This run uses the ASAP7 PDK with modified .lib files. The gates' delay, capacitance and power values were changed, so the results differ from those of the original ASAP7. The other PDK files (.lef, .gds, wire RC) are unchanged.

<file path="config.mk">
export PLATFORM = asap7
export DESIGN_NAME = vga_timing_gen_flat
export DESIGN_NICKNAME = d
export VERILOG_FILES = /design/src/rtl/vga_timing_gen_if.sv /design/src/rtl/vga_timing_gen.sv /design/src/flat_wrapper.sv
export SDC_FILE = /design/constraint.sdc
export NUM_CORES = 1
export LEC_CHECK = 0
export ABC_AREA = 0
export BUFFER_PORTS_ARGS = -buffer_cell BUFx2_ASAP7_75t_R
export CAP_MARGIN = 0
export CORE_ASPECT_RATIO = 2
export CORE_MARGIN = 1
export CORE_UTILIZATION = 53
export CORNER = WC
export CTS_BUF_LIST = BUFx2_ASAP7_75t_R BUFx4_ASAP7_75t_R BUFx8_ASAP7_75t_R
export CTS_CLUSTER_DIAMETER = 10
export DETAILED_ROUTE_END_ITERATION = 8
export GPL_TIMING_DRIVEN = 0
export PLACE_DENSITY = 0.81
export SYNTH_ARGS = -nofsm -noshare
export SYNTH_HDL_FRONTEND = slang
export SYNTH_SLANG_ARGS = --single-unit
export WC_NLDM_LIB_FILES = /design/modified/asap7sc7p5t_AO_RVT_SS_nldm_211120.lib /design/modified/asap7sc7p5t_INVBUF_RVT_SS_nldm_220122.lib /design/modified/asap7sc7p5t_OA_RVT_SS_nldm_211120.lib /design/modified/asap7sc7p5t_SIMPLE_RVT_SS_nldm_211120.lib /design/modified/asap7sc7p5t_SEQ_RVT_SS_nldm_220123.lib
</file>
<file path="constraint.sdc">
# times in ps, capacitances in fF
create_clock -name clk -period 325 [get_ports clk]
set_input_delay 16.25 -clock clk [delete_from_list [all_inputs] [get_ports clk]]
set_output_delay 16.25 -clock clk [all_outputs]
set_load 5 [all_outputs]
</file>
<file path="src/rtl/vga_timing_gen_if.sv">
// Raster bus between vga_timing_gen (master), the pixel renderer and the VGA pins.
// master drives timing, coordinates and pin outputs; slave supplies renderer colour.
interface vga_timing_gen_if;
    logic        pixel_tick;
    logic [9:0]  coord_x;
    logic [9:0]  coord_y;
    logic        active_area;
    logic        line_start;
    logic        frame_start;
    logic [11:0] rgb_in;
    logic        hsync;
    logic        vsync;
    logic [3:0]  vga_r;
    logic [3:0]  vga_g;
    logic [3:0]  vga_b;

    modport master (
        output pixel_tick, coord_x, coord_y, active_area, line_start, frame_start,
        output hsync, vsync, vga_r, vga_g, vga_b,
        input  rgb_in
    );

    modport slave (
        input  pixel_tick, coord_x, coord_y, active_area, line_start, frame_start,
        input  hsync, vsync, vga_r, vga_g, vga_b,
        output rgb_in
    );
endinterface

</file>
<file path="src/rtl/vga_timing_gen.sv">
// VGA raster timing generator: pixel-rate divider, h/v counters, registered sync/blank decode.
// Optional macro VGA_RGB_REG_EN registers colour and syncs one pixel period behind coord.
module vga_timing_gen #(
    parameter int CLK_DIV  = 4,
    parameter int H_ACTIVE = 640,
    parameter int H_FP     = 16,
    parameter int H_SYNC   = 96,
    parameter int H_BP     = 48,
    parameter int V_ACTIVE = 480,
    parameter int V_FP     = 10,
    parameter int V_SYNC   = 2,
    parameter int V_BP     = 33,
    parameter int HS_POL   = 0,
    parameter int VS_POL   = 0
) (
    input  logic             clk,
    input  logic             reset,
    vga_timing_gen_if.master vga
);
    localparam int H_TOTAL = H_ACTIVE + H_FP + H_SYNC + H_BP;
    localparam int V_TOTAL = V_ACTIVE + V_FP + V_SYNC + V_BP;
    localparam int DIV_W   = (CLK_DIV > 1) ? $clog2(CLK_DIV) : 1;

    localparam logic [DIV_W-1:0] DIV_LAST = DIV_W'(CLK_DIV - 1);
    localparam logic [9:0]       H_LAST   = 10'(H_TOTAL - 1);
    localparam logic [9:0]       V_LAST   = 10'(V_TOTAL - 1);
    // 11-bit bounds so a sync pulse ending exactly at a 1024 total still compares correctly
    localparam logic [10:0]      H_ACT    = 11'(H_ACTIVE);
    localparam logic [10:0]      HS_BEG   = 11'(H_ACTIVE + H_FP);
    localparam logic [10:0]      HS_END   = 11'(H_ACTIVE + H_FP + H_SYNC);
    localparam logic [10:0]      V_ACT    = 11'(V_ACTIVE);
    localparam logic [10:0]      VS_BEG   = 11'(V_ACTIVE + V_FP);
    localparam logic [10:0]      VS_END   = 11'(V_ACTIVE + V_FP + V_SYNC);
    localparam logic             HS_ON    = 1'(HS_POL);
    localparam logic             HS_OFF   = ~HS_ON;
    localparam logic             VS_ON    = 1'(VS_POL);
    localparam logic             VS_OFF   = ~VS_ON;

    logic [DIV_W-1:0] r_div;
    logic             r_tick;
    logic [9:0]       r_h;
    logic [9:0]       r_v;
    logic             r_active;
    logic             r_hsync;
    logic             r_vsync;
    logic             r_line_start;
    logic             r_frame_start;

    logic [DIV_W-1:0] w_div_nxt;
    logic             w_h_wrap;
    logic             w_v_wrap;
    logic [9:0]       w_h_nxt;
    logic [9:0]       w_v_nxt;
    logic             w_active_nxt;
    logic             w_hsync_nxt;
    logic             w_vsync_nxt;
    logic [11:0]      w_rgb_blank;

    // Next-state values for divider and counters plus decode of the coordinate they lead to
    always_comb begin
        w_div_nxt = (r_div == DIV_LAST) ? {DIV_W{1'b0}} : r_div + DIV_W'(1);
        w_h_wrap  = (r_h == H_LAST);
        w_v_wrap  = (r_v == V_LAST);
        w_h_nxt   = w_h_wrap ? 10'd0 : r_h + 10'd1;
        if (w_h_wrap) begin
            w_v_nxt = w_v_wrap ? 10'd0 : r_v + 10'd1;
        end else begin
            w_v_nxt = r_v;
        end
        w_active_nxt = ({1'b0, w_h_nxt} < H_ACT) && ({1'b0, w_v_nxt} < V_ACT);
        w_hsync_nxt  = (({1'b0, w_h_nxt} >= HS_BEG) && ({1'b0, w_h_nxt} < HS_END)) ? HS_ON : HS_OFF;
        w_vsync_nxt  = (({1'b0, w_v_nxt} >= VS_BEG) && ({1'b0, w_v_nxt} < VS_END)) ? VS_ON : VS_OFF;
        w_rgb_blank  = r_active ? vga.rgb_in : 12'h000;
    end

    // Divider, counters and decoded strobes; decode is loaded with the counters so all stay coherent
    always_ff @(posedge clk) begin
        if (reset) begin
            r_div         <= {DIV_W{1'b0}};
            r_tick        <= 1'b0;
            r_h           <= 10'd0;
            r_v           <= 10'd0;
            r_active      <= 1'b1;
            r_hsync       <= HS_OFF;
            r_vsync       <= VS_OFF;
            r_line_start  <= 1'b0;
            r_frame_start <= 1'b0;
        end else begin
            r_div         <= w_div_nxt;
            r_tick        <= (w_div_nxt == DIV_LAST);
            r_line_start  <= r_tick && w_h_wrap;
            r_frame_start <= r_tick && w_h_wrap && w_v_wrap;
            if (r_tick) begin
                r_h      <= w_h_nxt;
                r_v      <= w_v_nxt;
                r_active <= w_active_nxt;
                r_hsync  <= w_hsync_nxt;
                r_vsync  <= w_vsync_nxt;
            end
        end
    end

    assign vga.pixel_tick  = r_tick;
    assign vga.coord_x     = r_h;
    assign vga.coord_y     = r_v;
    assign vga.active_area = r_active;
    assign vga.line_start  = r_line_start;
    assign vga.frame_start = r_frame_start;

`ifdef VGA_RGB_REG_EN
    logic [11:0] r_rgb_pin;
    logic        r_hsync_pin;
    logic        r_vsync_pin;

    // Pin stage: captures the finished pixel on each tick so colour and syncs lag coord together
    always_ff @(posedge clk) begin
        if (reset) begin
            r_rgb_pin   <= 12'h000;
            r_hsync_pin <= HS_OFF;
            r_vsync_pin <= VS_OFF;
        end else if (r_tick) begin
            r_rgb_pin   <= w_rgb_blank;
            r_hsync_pin <= r_hsync;
            r_vsync_pin <= r_vsync;
        end
    end

    assign vga.vga_r = r_rgb_pin[11:8];
    assign vga.vga_g = r_rgb_pin[7:4];
    assign vga.vga_b = r_rgb_pin[3:0];
    assign vga.hsync = r_hsync_pin;
    assign vga.vsync = r_vsync_pin;
`else
    assign vga.vga_r = w_rgb_blank[11:8];
    assign vga.vga_g = w_rgb_blank[7:4];
    assign vga.vga_b = w_rgb_blank[3:0];
    assign vga.hsync = r_hsync;
    assign vga.vsync = r_vsync;
`endif
endmodule

</file>
<file path="src/flat_wrapper.sv">
// flat-port wrapper written by rule: the top's interface ports become plain ports
module vga_timing_gen_flat 
#(
    parameter int CLK_DIV  = 4,
    parameter int H_ACTIVE = 640,
    parameter int H_FP     = 16,
    parameter int H_SYNC   = 96,
    parameter int H_BP     = 48,
    parameter int V_ACTIVE = 480,
    parameter int V_FP     = 10,
    parameter int V_SYNC   = 2,
    parameter int V_BP     = 33,
    parameter int HS_POL   = 0,
    parameter int VS_POL   = 0
)
  (clk, reset, vga_pixel_tick, vga_coord_x, vga_coord_y, vga_active_area, vga_line_start, vga_frame_start, vga_hsync, vga_vsync, vga_vga_r, vga_vga_g, vga_vga_b, vga_rgb_in);
  vga_timing_gen_if vga_i ();
  input  logic clk;
  input  logic reset;
  output wire logic [$bits(vga_i.pixel_tick)-1:0] vga_pixel_tick;
  output wire logic [$bits(vga_i.coord_x)-1:0] vga_coord_x;
  output wire logic [$bits(vga_i.coord_y)-1:0] vga_coord_y;
  output wire logic [$bits(vga_i.active_area)-1:0] vga_active_area;
  output wire logic [$bits(vga_i.line_start)-1:0] vga_line_start;
  output wire logic [$bits(vga_i.frame_start)-1:0] vga_frame_start;
  output wire logic [$bits(vga_i.hsync)-1:0] vga_hsync;
  output wire logic [$bits(vga_i.vsync)-1:0] vga_vsync;
  output wire logic [$bits(vga_i.vga_r)-1:0] vga_vga_r;
  output wire logic [$bits(vga_i.vga_g)-1:0] vga_vga_g;
  output wire logic [$bits(vga_i.vga_b)-1:0] vga_vga_b;
  input wire logic [$bits(vga_i.rgb_in)-1:0] vga_rgb_in;
  assign vga_pixel_tick = vga_i.pixel_tick;
  assign vga_coord_x = vga_i.coord_x;
  assign vga_coord_y = vga_i.coord_y;
  assign vga_active_area = vga_i.active_area;
  assign vga_line_start = vga_i.line_start;
  assign vga_frame_start = vga_i.frame_start;
  assign vga_hsync = vga_i.hsync;
  assign vga_vsync = vga_i.vsync;
  assign vga_vga_r = vga_i.vga_r;
  assign vga_vga_g = vga_i.vga_g;
  assign vga_vga_b = vga_i.vga_b;
  assign vga_i.rgb_in = vga_rgb_in;
  vga_timing_gen #(.CLK_DIV(CLK_DIV), .H_ACTIVE(H_ACTIVE), .H_FP(H_FP), .H_SYNC(H_SYNC), .H_BP(H_BP), .V_ACTIVE(V_ACTIVE), .V_FP(V_FP), .V_SYNC(V_SYNC), .V_BP(V_BP), .HS_POL(HS_POL), .VS_POL(VS_POL)) u_core (.clk(clk), .reset(reset), .vga(vga_i));
endmodule
</file>
<file path="asap7_excerpts/config.mk">
# From asap7/config.mk (excerpt)
# A value set with ?= is a default, which the design's own settings replace.
export DONT_USE_CELLS          = *x1p*_ASAP7* *xp*_ASAP7*
export DONT_USE_CELLS          += SDF* ICG*
export PLACE_DENSITY ?= 0.60
export MIN_ROUTING_LAYER       ?= M2
export MIN_CLK_ROUTING_LAYER   ?= M4
export MAX_ROUTING_LAYER       ?= M7
</file>
<file path="asap7_excerpts/tech.lef">
# From asap7/lef/asap7_tech_1x_201209.lef (excerpt)
LAYER M1
  TYPE ROUTING ;
  DIRECTION VERTICAL ;
  PITCH 0.036 ;
  WIDTH 0.018 ;
END M1
LAYER M2
  TYPE ROUTING ;
  DIRECTION HORIZONTAL ;
  WIDTH 0.018 ;
  PITCH 0.045 0.036 ;
END M2
LAYER M3
  TYPE ROUTING ;
  DIRECTION VERTICAL ;
  PITCH 0.036 ;
  WIDTH 0.018 ;
END M3
LAYER M4
  TYPE ROUTING ;
  DIRECTION HORIZONTAL ;
  PITCH 0.048 ;
  WIDTH 0.024 ;
END M4
LAYER M5
  TYPE ROUTING ;
  DIRECTION VERTICAL ;
  PITCH 0.048 ;
  WIDTH 0.024 ;
END M5
LAYER M6
  TYPE ROUTING ;
  DIRECTION HORIZONTAL ;
  PITCH 0.064 ;
  WIDTH 0.032 ;
END M6
LAYER M7
  TYPE ROUTING ;
  DIRECTION VERTICAL ;
  PITCH 0.064 ;
  WIDTH 0.032 ;
  TYPE ROUTING ;
  DIRECTION VERTICAL ;
END M7
# From asap7/lef/asap7sc7p5t_28_R_1x_220121a.lef (excerpt)
SITE asap7sc7p5t
  CLASS CORE ;
  SIZE 0.054 BY 0.270 ;
END asap7sc7p5t
</file>
<file path="asap7_excerpts/setRC.tcl">
# From asap7/setRC.tcl (excerpt)
# kohm/um and fF/um, for estimates until the routed wires are extracted.
set_layer_rc -layer M2 -resistance 4.62311E-02 -capacitance 1.84542E-01
set_layer_rc -layer M3 -resistance 3.63251E-02 -capacitance 1.53955E-01
set_layer_rc -layer M4 -resistance 2.03083E-02 -capacitance 1.89434E-01
set_layer_rc -layer M5 -resistance 1.93005E-02 -capacitance 1.71593E-01
set_layer_rc -layer M6 -resistance 1.18619E-02 -capacitance 1.76146E-01
set_layer_rc -layer M7 -resistance 1.25311E-02 -capacitance 1.47030E-01
set_wire_rc -signal -resistance 3.23151E-02 -capacitance 1.73323E-01
set_wire_rc -clock -resistance 5.13971E-02 -capacitance 1.44549E-01
</file>
<file path="asap7_excerpts/modified/cells.lib">
/* modified .lib (not the original values) */
/* Excerpt of the modified library that the flow read. Cells: for some kinds of gate, the type with
   the most instances after synthesis of the first run. Some cells of the worst setup path after
   layout of the first run are included. Some of that path's arcs have their delay table, with only
   the index points near the path's slews and loads. Further tables are examples, with their first
   few index points only. Units and nominal conditions, the same in each file, are given once.
   Everything else is left out. */
/* /design/modified/asap7sc7p5t_AO_RVT_SS_nldm_211120.lib (modified) */
library (asap7sc7p5t_AO_RVT_SS_nldm_211120) {
  delay_model : table_lookup;
  capacitive_load_unit (1,ff);
  leakage_power_unit : "1pW";
  time_unit : "1ps";
  voltage_unit : "1V";
  nom_voltage : 0.63;
  lu_table_template (delay_template_7x7_x1) {
    variable_1 : input_net_transition;
    variable_2 : total_output_net_capacitance;
  }
  cell (AOI21x1_ASAP7_75t_R) {
    area : 0.11664;
    leakage_power () {
      value : 1374.67;
    }
    pin (Y) {
      direction : output;
      function : "(!A1 * !B) + (!A2 * !B)";
      timing () {
        related_pin : "A1";
        timing_sense : negative_unate;
        timing_type : combinational;
        cell_rise (delay_template_7x7_x1) {
          index_1 ("5, 10");
          index_2 ("0.36, 0.72");
          values ( \
            "8.19026, 9.86184", \
            "8.99871, 10.6825" \
          );
        }
      }
    }
    pin (A1) {
      direction : input;
      capacitance : 1.34858;
    }
    pin (A2) {
      direction : input;
      capacitance : 1.15981;
    }
    pin (B) {
      direction : input;
      capacitance : 1.39692;
    }
  }
}
/* /design/modified/asap7sc7p5t_INVBUF_RVT_SS_nldm_220122.lib (modified) */
library (asap7sc7p5t_INVBUF_RVT_SS_nldm_211120) {
  lu_table_template (delay_template_7x7_x1) {
    variable_1 : input_net_transition;
    variable_2 : total_output_net_capacitance;
  }
  cell (BUFx2_ASAP7_75t_R) {
    area : 0.0729;
    leakage_power () {
      value : 1357.85;
    }
    pin (Y) {
      direction : output;
      function : "A";
    }
    pin (A) {
      direction : input;
      capacitance : 0.44572;
    }
  }
  cell (BUFx3_ASAP7_75t_R) {
    area : 0.08748;
    pin (Y) {
      direction : output;
      function : "A";
      timing () {
        related_pin : "A";
        timing_sense : positive_unate;
        timing_type : combinational;
        cell_fall (delay_template_7x7_x1) {
          index_1 ("10, 20, 40, 80");
          index_2 ("5.76, 11.52");
          values ( \
            "26.5941, 34.0884", \
            "29.3478, 36.8483", \
            "34.559, 42.0565", \
            "42.9334, 50.5983" \
          );
        }
      }
    }
    pin (A) {
      direction : input;
      capacitance : 0.517182;
    }
  }
  cell (INVx1_ASAP7_75t_R) {
    area : 0.04374;
    leakage_power () {
      value : 799.089;
    }
    pin (Y) {
      direction : output;
      function : "!A";
      timing () {
        related_pin : "A";
        timing_sense : negative_unate;
        timing_type : combinational;
        cell_rise (delay_template_7x7_x1) {
          index_1 ("5, 10, 20");
          index_2 ("0.72, 1.44, 2.88");
          values ( \
            "9.24051, 13.5997, 22.2072", \
            "10.8861, 15.2753, 23.8927", \
            "14.1453, 18.6268, 27.2635" \
          );
        }
      }
    }
    pin (A) {
      direction : input;
      capacitance : 0.665581;
    }
  }
}
/* /design/modified/asap7sc7p5t_OA_RVT_SS_nldm_211120.lib (modified) */
library (asap7sc7p5t_OA_RVT_SS_nldm_211120) {
  lu_table_template (delay_template_7x7_x1) {
    variable_1 : input_net_transition;
    variable_2 : total_output_net_capacitance;
  }
  cell (OA21x2_ASAP7_75t_R) {
    area : 0.10206;
    leakage_power () {
      value : 2645.42;
    }
    pin (Y) {
      direction : output;
      function : "(A1 * B) + (A2 * B)";
      timing () {
        related_pin : "A2";
        timing_sense : positive_unate;
        timing_type : combinational;
        cell_rise (delay_template_7x7_x1) {
          index_1 ("10, 20");
          index_2 ("1.44, 2.88");
          values ( \
            "25.2216, 29.9235", \
            "27.8838, 32.5379" \
          );
        }
      }
    }
    pin (A1) {
      direction : input;
      capacitance : 0.589956;
    }
    pin (A2) {
      direction : input;
      capacitance : 0.624363;
    }
    pin (B) {
      direction : input;
      capacitance : 0.611349;
    }
  }
}
/* /design/modified/asap7sc7p5t_SIMPLE_RVT_SS_nldm_211120.lib (modified) */
library (asap7sc7p5t_SIMPLE_RVT_SS_nldm_211120) {
  lu_table_template (delay_template_7x7_x1) {
    variable_1 : input_net_transition;
    variable_2 : total_output_net_capacitance;
  }
  power_lut_template (power_template_7x7_x1) {
    variable_1 : input_transition_time;
    variable_2 : total_output_net_capacitance;
  }
  cell (AND2x2_ASAP7_75t_R) {
    area : 0.08748;
    leakage_power () {
      value : 1716.43;
    }
    pin (Y) {
      direction : output;
      function : "(A * B)";
      timing () {
        related_pin : "B";
        timing_sense : positive_unate;
        timing_type : combinational;
        cell_rise (delay_template_7x7_x1) {
          index_1 ("10, 20, 40");
          index_2 ("2.88, 5.76");
          values ( \
            "30.7321, 39.4149", \
            "33.5201, 42.2333", \
            "38.9742, 47.6682" \
          );
        }
      }
      internal_power () {
        related_pin : "B";
        rise_power (power_template_7x7_x1) {
          index_1 ("5, 10, 20");
          index_2 ("1.44, 2.88, 5.76");
          values ( \
            "0.0888627, 0.0927347, 0.0961734", \
            "0.087776, 0.0913914, 0.0949242", \
            "0.0855034, 0.0888518, 0.0921875" \
          );
        }
      }
    }
    pin (A) {
      direction : input;
      capacitance : 0.483296;
    }
    pin (B) {
      direction : input;
      capacitance : 0.529619;
    }
  }
  cell (AND3x1_ASAP7_75t_R) {
    area : 0.08748;
    pin (Y) {
      direction : output;
      function : "(A * B * C)";
      timing () {
        related_pin : "C";
        timing_sense : positive_unate;
        timing_type : combinational;
        cell_rise (delay_template_7x7_x1) {
          index_1 ("10, 20, 40, 80");
          index_2 ("0.72, 1.44, 2.88");
          values ( \
            "30.7807, 35.9114, 44.8261", \
            "32.5888, 37.6958, 46.6068", \
            "35.8734, 41.0002, 49.8929", \
            "41.1868, 46.4573, 55.5884" \
          );
        }
      }
    }
    pin (A) {
      direction : input;
      capacitance : 0.592561;
    }
    pin (B) {
      direction : input;
      capacitance : 0.552024;
    }
    pin (C) {
      direction : input;
      capacitance : 0.55117;
    }
  }
  cell (NAND2x1_ASAP7_75t_R) {
    area : 0.08748;
    leakage_power () {
      value : 815.92;
    }
    pin (Y) {
      direction : output;
      function : "(!A) + (!B)";
      timing () {
        related_pin : "A";
        timing_sense : negative_unate;
        timing_type : combinational;
        cell_rise (delay_template_7x7_x1) {
          index_1 ("5, 10");
          index_2 ("0.72, 1.44");
          values ( \
            "14.7943, 19.4853", \
            "16.4193, 21.1507" \
          );
        }
      }
    }
    pin (A) {
      direction : input;
      capacitance : 0.952646;
    }
    pin (B) {
      direction : input;
      capacitance : 0.952177;
    }
  }
  cell (NOR2x1_ASAP7_75t_R) {
    area : 0.08748;
    leakage_power () {
      value : 946.771;
    }
    pin (Y) {
      direction : output;
      function : "(!A * !B)";
    }
    pin (A) {
      direction : input;
      capacitance : 0.808576;
    }
    pin (B) {
      direction : input;
      capacitance : 0.821862;
    }
  }
  cell (NOR3x2_ASAP7_75t_R) {
    area : 0.2916;
    pin (Y) {
      direction : output;
      function : "(!A * !B * !C)";
      timing () {
        related_pin : "A";
        timing_sense : negative_unate;
        timing_type : combinational;
        cell_rise (delay_template_7x7_x1) {
          index_1 ("10, 20, 40");
          index_2 ("5.76, 11.52");
          values ( \
            "17.1225, 27.8991", \
            "18.7158, 29.5756", \
            "21.8868, 32.7019" \
          );
        }
      }
    }
    pin (A) {
      direction : input;
      capacitance : 2.15296;
    }
    pin (B) {
      direction : input;
      capacitance : 2.09564;
    }
    pin (C) {
      direction : input;
      capacitance : 1.92658;
    }
  }
  cell (OR4x1_ASAP7_75t_R) {
    area : 0.10206;
    leakage_power () {
      value : 929.655;
    }
    pin (Y) {
      direction : output;
      function : "(A) + (B) + (C) + (D)";
      internal_power () {
        related_pin : "D";
        rise_power (power_template_7x7_x1) {
          index_1 ("5, 10, 20");
          index_2 ("0.72, 1.44, 2.88");
          values ( \
            "0.0415446, 0.0429873, 0.0441686", \
            "0.040612, 0.0420219, 0.0432783", \
            "0.0388359, 0.0398105, 0.0412435" \
          );
        }
      }
    }
    pin (A) {
      direction : input;
      capacitance : 0.542908;
    }
    pin (B) {
      direction : input;
      capacitance : 0.499682;
    }
    pin (C) {
      direction : input;
      capacitance : 0.495736;
    }
    pin (D) {
      direction : input;
      capacitance : 0.514447;
    }
  }
  cell (OR5x1_ASAP7_75t_R) {
    area : 0.11664;
    pin (Y) {
      direction : output;
      function : "(A) + (B) + (C) + (D) + (E)";
      timing () {
        related_pin : "E";
        timing_sense : positive_unate;
        timing_type : combinational;
        cell_fall (delay_template_7x7_x1) {
          index_1 ("20, 40, 80");
          index_2 ("1.44, 2.88, 5.76");
          values ( \
            "54.9404, 62.5402, 74.8286", \
            "57.0345, 64.6545, 76.9277", \
            "60.536, 68.1244, 80.4209" \
          );
        }
      }
    }
    pin (A) {
      direction : input;
      capacitance : 0.473397;
    }
    pin (B) {
      direction : input;
      capacitance : 0.426044;
    }
    pin (C) {
      direction : input;
      capacitance : 0.42453;
    }
    pin (D) {
      direction : input;
      capacitance : 0.425785;
    }
    pin (E) {
      direction : input;
      capacitance : 0.462237;
    }
  }
  cell (XNOR2x2_ASAP7_75t_R) {
    area : 0.16038;
    leakage_power () {
      value : 4690.34;
    }
    pin (Y) {
      direction : output;
      function : "(A * B) + (!A * !B)";
      timing () {
        related_pin : "A";
        timing_sense : positive_unate;
        timing_type : combinational;
        when : "B";
        cell_rise (delay_template_7x7_x1) {
          index_1 ("5, 10, 20");
          index_2 ("1.44, 2.88");
          values ( \
            "18.691, 22.1405", \
            "19.4667, 22.9174", \
            "20.9955, 24.4399" \
          );
        }
      }
    }
    pin (A) {
      direction : input;
      capacitance : 1.01948;
    }
    pin (B) {
      direction : input;
      capacitance : 0.970434;
    }
  }
}
/* /design/modified/asap7sc7p5t_SEQ_RVT_SS_nldm_220123.lib (modified) */
library (asap7sc7p5t_SEQ_RVT_SS_nldm_220123) {
  lu_table_template (delay_template_7x7) {
    variable_1 : input_net_transition;
    variable_2 : total_output_net_capacitance;
  }
  power_lut_template (passive_power_template_7x1) {
    variable_1 : input_transition_time;
  }
  cell (DFFHQNx1_ASAP7_75t_R) {
    area : 0.2916;
    leakage_power () {
      value : 3903.82;
    }
    pin (QN) {
      direction : output;
      function : "IQN";
      timing () {
        related_pin : "CLK";
        timing_sense : non_unate;
        timing_type : rising_edge;
        cell_fall (delay_template_7x7) {
          index_1 ("40, 80, 160");
          index_2 ("2.88, 5.76, 11.52");
          values ( \
            "71.8137, 85.1529, 106.989", \
            "79.2512, 92.589, 114.433", \
            "89.6945, 103.033, 124.902" \
          );
        }
      }
    }
    pin (CLK) {
      direction : input;
      capacitance : 0.410907;
      internal_power () {
        when : "(!D * !QN)";
        fall_power (passive_power_template_7x1) {
          index_1 ("5, 10, 20");
          values ( \
            "0.338476, 0.336899, 0.333827" \
          );
        }
      }
    }
    pin (D) {
      direction : input;
      capacitance : 0.482748;
    }
    ff (IQN,IQNN) {
      clocked_on : "CLK";
      next_state : "!D";
    }
  }
}
</file>
(results with the modified .lib)
# Word-level counts from Yosys, hierarchy flattened
# Index checks and enable logic that the tools add are counted.
# classes
add_sub_neg,3
magnitude_cmp,6
n_eq_ne,4
muxes,7
reduce_logical,5
# ops
op,n
two-way mux 10 bit,3
"adder 10 x 1 -> 10 bit, second input constant",2
"equality test 10 bit, second input constant",2
"less-than comparator 10 bit, second input constant",2
"less-than comparator 10 x 9 -> 1 bit, second input constant",2
two-way mux 12 bit,1
">= comparator 10 bit, second input constant",1
">= comparator 10 x 9 -> 1 bit, second input constant",1
logical AND 1 bit,5
"equality test 2 bit, second input constant",2
"adder 2 x 1 -> 2 bit, second input constant",1
two-way mux 1 bit,2
two-way mux 2 bit,1
# totals
ff_bits,28
input_bits,14
output_inout_bits,38
word_cells,34

# Logic depth before layout (Yosys ltp)
# Gate-level depths: netlist of the first run.
# logic_depth
word_depth,6
depth_mapped,6
depth_no_buf,5

# Least setup slack after synthesis of the first run
# OpenSTA, ideal clock, no wires.
# synth_timing
path_kind,register to register
start,reg u_core.r_h[4] (netlist: u_core.vga.coord_x[4])
end,reg u_core.r_vsync (netlist: u_core.vga.vsync)
arrival_time_ps,285.4
t_required_ps,319.1
slack_ps,33.6
path_stages_with_launch,7
path_cell_list,DFFHQNx1 -> OR5x1 -> BUFx3 -> OR4x1 -> XNOR2x1 -> OR4x1 -> OA21x2
# synth_via
elab_chain_cells,5
# synth_rtl
item,line_no,text
start: declaration,vga_timing_gen.sv:41,logic [9:0] r_h;
start signal: assignment,vga_timing_gen.sv:94,r_h <= w_h_nxt;
equality test 10 bit (*),vga_timing_gen.sv:62,w_h_wrap = (r_h == H_LAST);
two-way mux 10 bit (*),vga_timing_gen.sv:65,if (w_h_wrap) begin
>= comparator 10 x 9 -> 1 bit or less-than comparator 10 x 9 -> 1 bit (tied branches),vga_timing_gen.sv:72,"w_vsync_nxt = (({1'b0, w_v_nxt} >= VS_BEG) && ({1'b0, w_v_nxt} < VS_END)) ? VS_ON : VS_OFF;"
logical AND 1 bit (*),vga_timing_gen.sv:72,
two-way mux 1 bit (*),vga_timing_gen.sv:72,
end signal: assignment,vga_timing_gen.sv:98,r_vsync <= w_vsync_nxt;
end: declaration,vga_timing_gen.sv:45,logic r_vsync;
# Mark *: on every way between the ends. The rest lies on a longest branch, timed or not.
# A chain may end at the register's enable or synchronous reset.

# Worst setup path after layout of the first run
# layout_timing
start,reg u_core.r_h[4] (netlist: u_core.vga.coord_x[4])
end,reg u_core.r_v[1] (netlist: u_core.vga.coord_y[1])
# layout_via
elab_chain_cells,2
# layout_rtl
item,line_no,text
equality test 10 bit,vga_timing_gen.sv:62,
two-way mux 10 bit,vga_timing_gen.sv:65,
end signal: assignment,vga_timing_gen.sv:95,r_v <= w_v_nxt;
end: declaration,vga_timing_gen.sv:42,logic [9:0] r_v;
# Every way passes these cells.

# Cells and area after synthesis of the first run, for the excerpt's cell types
# synth_cells_by_type
cell_type,n,total_area_um2
INVx1,29,1.268
DFFHQNx1,28,8.165
AND2x2,23,2.012
OR4x1,16,1.633
OA21x2,12,1.225
NOR2x1,10,0.875
AND3x1,8,0.700
BUFx2,8,0.583
XNOR2x2,6,0.962
NAND2x1,6,0.525
OR5x1,5,0.583
AOI21x1,4,0.467
BUFx3,2,0.175
NOR3x2,1,0.292
other types (13),38,4.359
all cells,196,23.824

# Slew, load and delay along the final worst setup path of the first run
# With extracted wires. A load is pins plus wire; the timer also models wire resistance, so a delay can differ from the table's value at that load.
# layout_launch
path_kind,register to register
launch_clock_arrival_ps,56.4
# layout_path_arcs
cell_type,arc,edges,wire_delay_in_ps,input_slew_ps,fanout,output_load_fF,cell_delay_ps
DFFHQNx1,CLK -> QN,rise -> fall,0.0,56.1,4,3.48,77.5
OR5x1,E -> Y,fall -> fall,0.2,43.2,4,2.81,64.4
BUFx3,A -> Y,fall -> fall,0.3,33.5,10,9.68,37.5
NOR3x2,A -> Y,fall -> rise,0.9,31.4,9,7.22,22.9
AND2x2,B -> Y,rise -> rise,1.1,39.4,4,3.53,40.6
AND3x1,C -> Y,rise -> rise,0.5,30.8,1,0.70,34.2
OA21x2,A2 -> Y,rise -> rise,0.1,17.7,1,0.66,24.8
# layout_path_end
arrival_time_ps,361.3
t_required_ps,368.4
slack_ps,7.1

(results with the modified .lib)
==> reports/metrics.cfg, run 1 <==
[hold_path]
timing.hold.worst_endpoint=u_core.vga.coord_y[0]
timing.hold.worst_path_depth=3
timing.hold.worst.start=reset
worst_hold_path_type=in -> reg

[sta]
max_slew.worst_pin.slew_ps=107
maxSlewHeadroom_pct=66.6
grt_setup_unrepaired=false
final.setup.worst_slack_ps=7.08
timing_max_transition_violations_final=0
post-route-period-util_pct=97.8
min_period_ps=318
hold_viol_final=0
maxClockFrequency_mhz=3150
timing.final.setup_violations=0
finalClockSkew_ps=6.06
setup_total_negative_slack_ps=0
hold_ws_ps=3.53

[detailed_routing]
routed-via-count=1845
drt_first_pass_iters=3
detailedRoute.firstIterationViolations=32
routed_via_density=5.78
finalWirelength_um=483
drc_errors=0
drt.antenna.violating_nets=0
routed_wire_length_per_instance_um=1.51

[place]
gpl.final_weighted_congestion=0.516
dpl.hpwl_um=394
dp_worst_setup_slack_ps=15.3
port-buffer-count=51

[yosys]
ys.warnings.count=1
synth_flop_cell=DFFHQNx1_ASAP7_75t_R
syn-num-nets=210
synthesis.instances=196
synth_area_per_cell_um2=0.122
sequential_to_total_area_share_from_yosys_stat_pct=34.3
synth_area_um2=23.8
yosys_register_bits=28
postSynth.asyncResetShare_pct=0
synthDistinctLibCells=27

[floorplan]
initial_utilization_pct=55.2
top_level_ports=52
chipHeight_um=11.5
die_w_um=6.74
row_cnt=34
core_region_area_um2=43.1
fp.dieArea_um2=77.4

[finish]
layout.nets=266
drive_above_1_share_pct=48.2
area_growth_syn_to_layout_pct=25.2
antenna_cells=0

[critical_path]
end_kind=flip-flop
worst-r2r-setup-slack_ps=7
critical_path_class=reg -> reg
critical_path.max_fanout=10
worstReg2RegEnd=u_core.vga.coord_y[1]
timing.critical_path.required_ps=368
critical_path.startpoint_type=flip-flop
cp_data_arrival_time_ps=361
reg2reg_depth=6
worst_r2r_startpoint=u_core.vga.coord_x[4]

[cts]
cts_max_path_buffers=2
cts-buffers-inserted=3
cts_resized=0
cts_setup_buffers=0
cts.htree.levels=1
clock_latency_ps=57
clk_pin_slew_worst_paths_ps=56
cts_hold_buf=0
cts-root-buf=BUFx2_ASAP7_75t_R
cts.sink_count=28
clock_tree_from_tritoncts=done

[global_route]
grt.overflow.total=0
first_global_vias=1835
grt_pass1_wl_um=784
all_layer_global_routing_usage_pct=7.79
grt_start_max_net_pins=17

[run]
timing.max_cap.violations=0

[power_and_ir_drop]
power-per-cell-area_mw_per_mm2=3710
power.ir.vdd_worst_mv=2.05
p_leak_nw=386

[outcome]
result_of_the_run=complete, no violations

where the power goes:
group	internal, mW	switching [mW]
Sequential	0.0608	0.000764
Combinational	0.00620	0.0124
Clock	0.00598	0.0241
sequential cells by signal, summed over array words and instances, names as in the netlist:
signal                  flops
u_core.vga.coord_x         10
u_core.vga.coord_y         10
u_core.r_div                2
u_core.vga.active_area      1
u_core.vga.frame_start      1
u_core.vga.hsync            1
u_core.vga.line_start       1
u_core.vga.pixel_tick       1
u_core.vga.vsync            1
critical path: stages, from the launching register on:
cell and delay, ps:
DFFHQNx1_ASAP7_75t_R 77, OR5x1_ASAP7_75t_R 64, BUFx3_ASAP7_75t_R 37, NOR3x2_ASAP7_75t_R 23, AND2x2_ASAP7_75t_R 41, AND3x1_ASAP7_75t_R 34
OA21x2_ASAP7_75t_R 25
per-layer routing:
metal / global-route usage (%) / wire, µm / share of wire (%) / up-vias
M4: 2.96 / 49 / 10 / 18
M3: 18.0 / 264 / 55 / 91
M7: 0 / 0 / 0 / -
M1: - / - / - / 767
M6: 0 / 0 / 0 / 0
M2: 13.9 / 153 / 32 / 969
M5: 2.25 / 15 / 3.1 / 0
cell usage in the layout, fill, tap and decap left out, drive strengths merged, types with 2 or more instances in the layout:
master  Yosys  layout
AND2       23      23
AND3        8       8
AO21        2       2
AO221       2       2
AOI21       4       4
BUF        11      65
DFFHQN     28      28
INV        29      30
NAND2       6       6
NOR2       10      10
NOR3        2       2
OA21       12      12
OA211       5       5
OAI21       4       4
OR2         5       5
OR3        12      12
OR4        16      16
OR5         5       5
XNOR2       7       7
XOR2        2       2
cell usage after synthesis, drive strengths merged, types with 2 or more instances:
library cell  number  area share (%)
AND2              23             8.4
AND3               8             2.9
AO21               2            0.73
AO221              2             1.2
AOI21              4             2.0
BUF               11             3.8
DFFHQN            28              34
INV               29             5.3
NAND2              6             2.2
NOR2              10             3.7
NOR3               2             1.9
OA21              12             5.1
OA211              5             2.4
OAI21              4             2.0
OR2                5             1.8
OR3               12             4.4
OR4               16             6.9
OR5                5             2.4
XNOR2              7             4.8
XOR2               2             1.3
logic make-up after synthesis:
family / Yosys count / share of synthesized area (%)
AO/OA/AOI/OAI: 29 / 13.5
buffers and inverters: 40 / 9.12
flip-flops: 28 / 34.3
AND/OR/NAND/NOR: 90 / 37.0
XOR/XNOR: 9 / 6.12
layout make-up:
class | count | area, µm²
well taps | 68 | 1.98
inverters | 29 | 1.27
repair buffers | 51 | 3.72
flip-flops and latches | 28 | 8.16
clock inverters | 1 | 0.0729
plain buffers | 11 | 0.904
multi-input cells | 128 | 13.5
clock buffers | 3 | 0.219
fillers | 278 | 13.3
through the flow:
| stage | utilization, % | instance area [µm²] | instances | power [mW] |
|---|---|---|---|---|
| after floorplan | - | 23.8 | 196 | 0.0777 |
| after global placement | 68.5 | 29.5 | 315 | 0.0832 |
| after detailed placement | 68.5 | 29.5 | 315 | 0.0834 |
| after CTS | 69.1 | 29.8 | 319 | 0.111 |
| after global routing | 69.1 | 29.8 | 319 | 0.114 |
| final | 69.1 | 29.8 | 319 | 0.111 |
how the worst max path moves through the flow:
stage / slack, ps / from / depth (start not counted) / to
floorplan: 34 / u_core.vga.coord_x[4] / 6 / u_core.vga.vsync
global placement: 17 / u_core.vga.coord_x[4] / 5 / u_core.vga.coord_y[3]
detailed placement: 15 / u_core.vga.coord_x[4] / 6 / u_core.vga.coord_y[1]
CTS: 9 / u_core.vga.coord_x[4] / 6 / u_core.vga.coord_y[1]
global route: 0.7 / u_core.vga.coord_x[4] / 6 / u_core.vga.coord_y[1]
finish: 7 / u_core.vga.coord_x[4] / 6 / u_core.vga.coord_y[1]
Note: power is estimated with default switching activity, not from simulation.
==> run 2: changes to the inputs <==
--- a/config.mk
+++ b/config.mk
@@ -6,9 +6,8 @@
 export NUM_CORES = 1
 export LEC_CHECK = 0
 export ABC_AREA = 0
-export BUFFER_PORTS_ARGS = -buffer_cell BUFx2_ASAP7_75t_R
+export BUFFER_PORTS_ARGS = -buffer_cell BUFx4_ASAP7_75t_R
 export CAP_MARGIN = 0
-export CORE_ASPECT_RATIO = 2
 export CORE_MARGIN = 1
 export CORE_UTILIZATION = 53
 export CORNER = WC
(results with the modified .lib)
==> run 2 against run 1 <==
  * Global-route usage decreased by 0.35 points
  * Design area increased by 3.0%
  * Critical path depth fell by 1
  * Fmax rose by 0.37%
  * Wire length shrank 5.4%
  * Register-to-register slack hardly changed
  * Combinational power is 12% higher
  * Clock power is essentially flat
  * Via count up 0.54%
  * Largest power group unchanged
==> reports/metrics.cfg, run 2 (same netlist as run 1, synthesis figures left out) <==
[outcome]
result_of_the_run=complete, no violations

[critical_path]
cp_data_arrival_time_ps=358
cp_common_cell=OR4x1_ASAP7_75t_R
cp_slowest_cell=DFFHQNx1_ASAP7_75t_R
cp.buffers_inverters=0
critical_path_class=reg -> reg
critical-path-top-delay-family=simple AND/OR/NAND/NOR gates
worst-r2r-setup-slack_ps=8
slowest_delay_ps=77
timing.critical_path.required_ps=366
end_kind=flip-flop
cp_cell_sequence=OR5x1, OR3x1, OR4x1, OR4x1, OAI21x1
critical_path.max_fanout=8
critical_path.startpoint_type=flip-flop

[floorplan]
chipHeight_um=8.70
row_cnt=24
top_level_ports=52
initial_utilization_pct=55.4
fp.dieArea_um2=75.8
core_region_area_um2=43.0
die_w_um=8.70

[detailed_routing]
route.layer.m2.wl_um=191
detailedRoute.firstIterationViolations=19
drt.antenna.violating_nets=0
drt_first_pass_iters=2
routed_wire_length_per_instance_um=1.53
drc_errors=0
finalWirelength_um=457
routed_via_density=6.20
routed-wl-m3_um=203
routed-via-count=1855
m4_wirelength_um=46

[power_and_ir_drop]
netSwitchingFraction_pct=32.8
clockPowerShare_pct=26.4
power.ir.vdd_worst_mv=1.41
sequentialPowerShare_pct=54.8
power-per-cell-area_mw_per_mm2=3660
p_leak_nw=432
internal_power_mw=0.0752
pwr-share-comb_pct=18.8
power_switching_mw=0.0369

[finish]
layout.nets=266
final_cell_mix=BUFx4_ASAP7_75t_R (51), INVx1_ASAP7_75t_R (29), DFFHQNx1_ASAP7_75t_R (28), AND2x2_ASAP7_75t_R (23), OR4x1_ASAP7_75t_R (16)
fill_cells=239
antenna_cells=0
drive_above_1_share_pct=48.2
area_growth_syn_to_layout_pct=28.9
layout_commonest_cell=BUFx4_ASAP7_75t_R
utilization_pct=71.4

[cts]
cts_resized=0
cts_setup_buffers=0
cts.sink_count=28
cts_max_path_buffers=2
cts_hold_buf=0
cts-root-buf=BUFx2_ASAP7_75t_R
clock_tree_from_tritoncts=done
cts.htree.levels=1
cts-buffers-inserted=3
clk_pin_slew_worst_paths_ps=57
clock_latency_ps=58

[run]
timing.max_cap.violations=0

[sta]
hold_viol_final=0
max_slew.worst_pin.slew_ps=104
hold_ws_ps=8.21
setup_total_negative_slack_ps=0
maxSlewHeadroom_pct=67.6
grt_setup_unrepaired=false
post-route-period-util_pct=97.5
timing.final.setup_violations=0
final.setup.worst_slack_ps=8.26
maxClockFrequency_mhz=3160
min_period_ps=317
timing_max_transition_violations_final=0
finalClockSkew_ps=6.79

[global_route]
grt.overflow.total=0
first_global_vias=1643
grt_start_max_net_pins=17
grt_pass1_wl_um=738
all_layer_global_routing_usage_pct=7.44

[place]
port-buffer-count=51
gpl.final_weighted_congestion=0.504
dpl.hpwl_um=361
dp_worst_setup_slack_ps=18.3

[hold_path]
worst_hold_path_type=in -> reg

-- run 2: cell types whose count changed in the layout (fill, tap and decap cells not counted) --
cell / delta
BUFx2_ASAP7_75t_R: -51
BUFx4_ASAP7_75t_R: +51
-- run 2: final cells by class --
cell class / count / area [µm²] / area share (%)
Clock buffer: 3 / 0.219 / 0.712
Inverter: 29 / 1.27 / 4.13
Multi-Input combinational cell: 128 / 13.5 / 43.9
Tap cell: 48 / 1.40 / 4.56
Timing Repair Buffer: 51 / 5.21 / 16.9
Clock inverter: 1 / 0.0729 / 0.237
Buffer: 11 / 0.904 / 2.94
Sequential cell: 28 / 8.16 / 26.6
-- run 2: through the flow --
| step | total power, mW | instances | instance area [µm²] |
|---|---|---|---|
| finish | 0.113 | 299 | 30.7 |
| global route | 0.116 | 299 | 30.7 |
| CTS | 0.113 | 299 | 30.7 |
| detailed placement | 0.0856 | 295 | 30.4 |
| global placement | 0.0854 | 295 | 30.4 |
| floorplan | 0.0777 | 196 | 23.8 |
-- run 2: path summary, 6_finish.rpt --
path	startpoint	end	depth (start not counted)
worst min-delay path	reset	u_core.vga.coord_x[8]	3
worst max register to register	u_core.vga.coord_x[4]	u_core.vga.coord_y[3]	5
worst min register to register	u_core.r_div[0]	u_core.vga.pixel_tick	1
worst max-delay path	u_core.vga.coord_x[4]	u_core.vga.coord_y[3]	5
-- run 2: tightest hold or removal path, stage by stage --
cell,delay [ps]
BUFx4_ASAP7_75t_R,22
BUFx2_ASAP7_75t_R,36
NOR2x1_ASAP7_75t_R,14
-- run 2: metal layers --
layer / up-vias / share of wire, % / global-route usage, %
M4: 24 / 10 / 2.27
M2: 958 / 42 / 17.1
M7: - / 0 / 0
M6: 0 / 0 / 0
M5: 0 / 3.3 / 2.83
M3: 106 / 44 / 14.0
M1: 767 / - / -
-- run 2: power by group through the flow --
| stage | clock [mW] | sequential (mW) | combinational (mW) |
|---|---|---|---|
| after floorplan | 0 | 0.0642 | 0.0135 |
| after global placement | 0 | 0.0643 | 0.0211 |
| after detailed placement | 0 | 0.0643 | 0.0213 |
| after CTS | 0.0305 | 0.0617 | 0.0213 |
| after global routing | 0.0320 | 0.0617 | 0.0220 |
| final | 0.0298 | 0.0617 | 0.0211 |
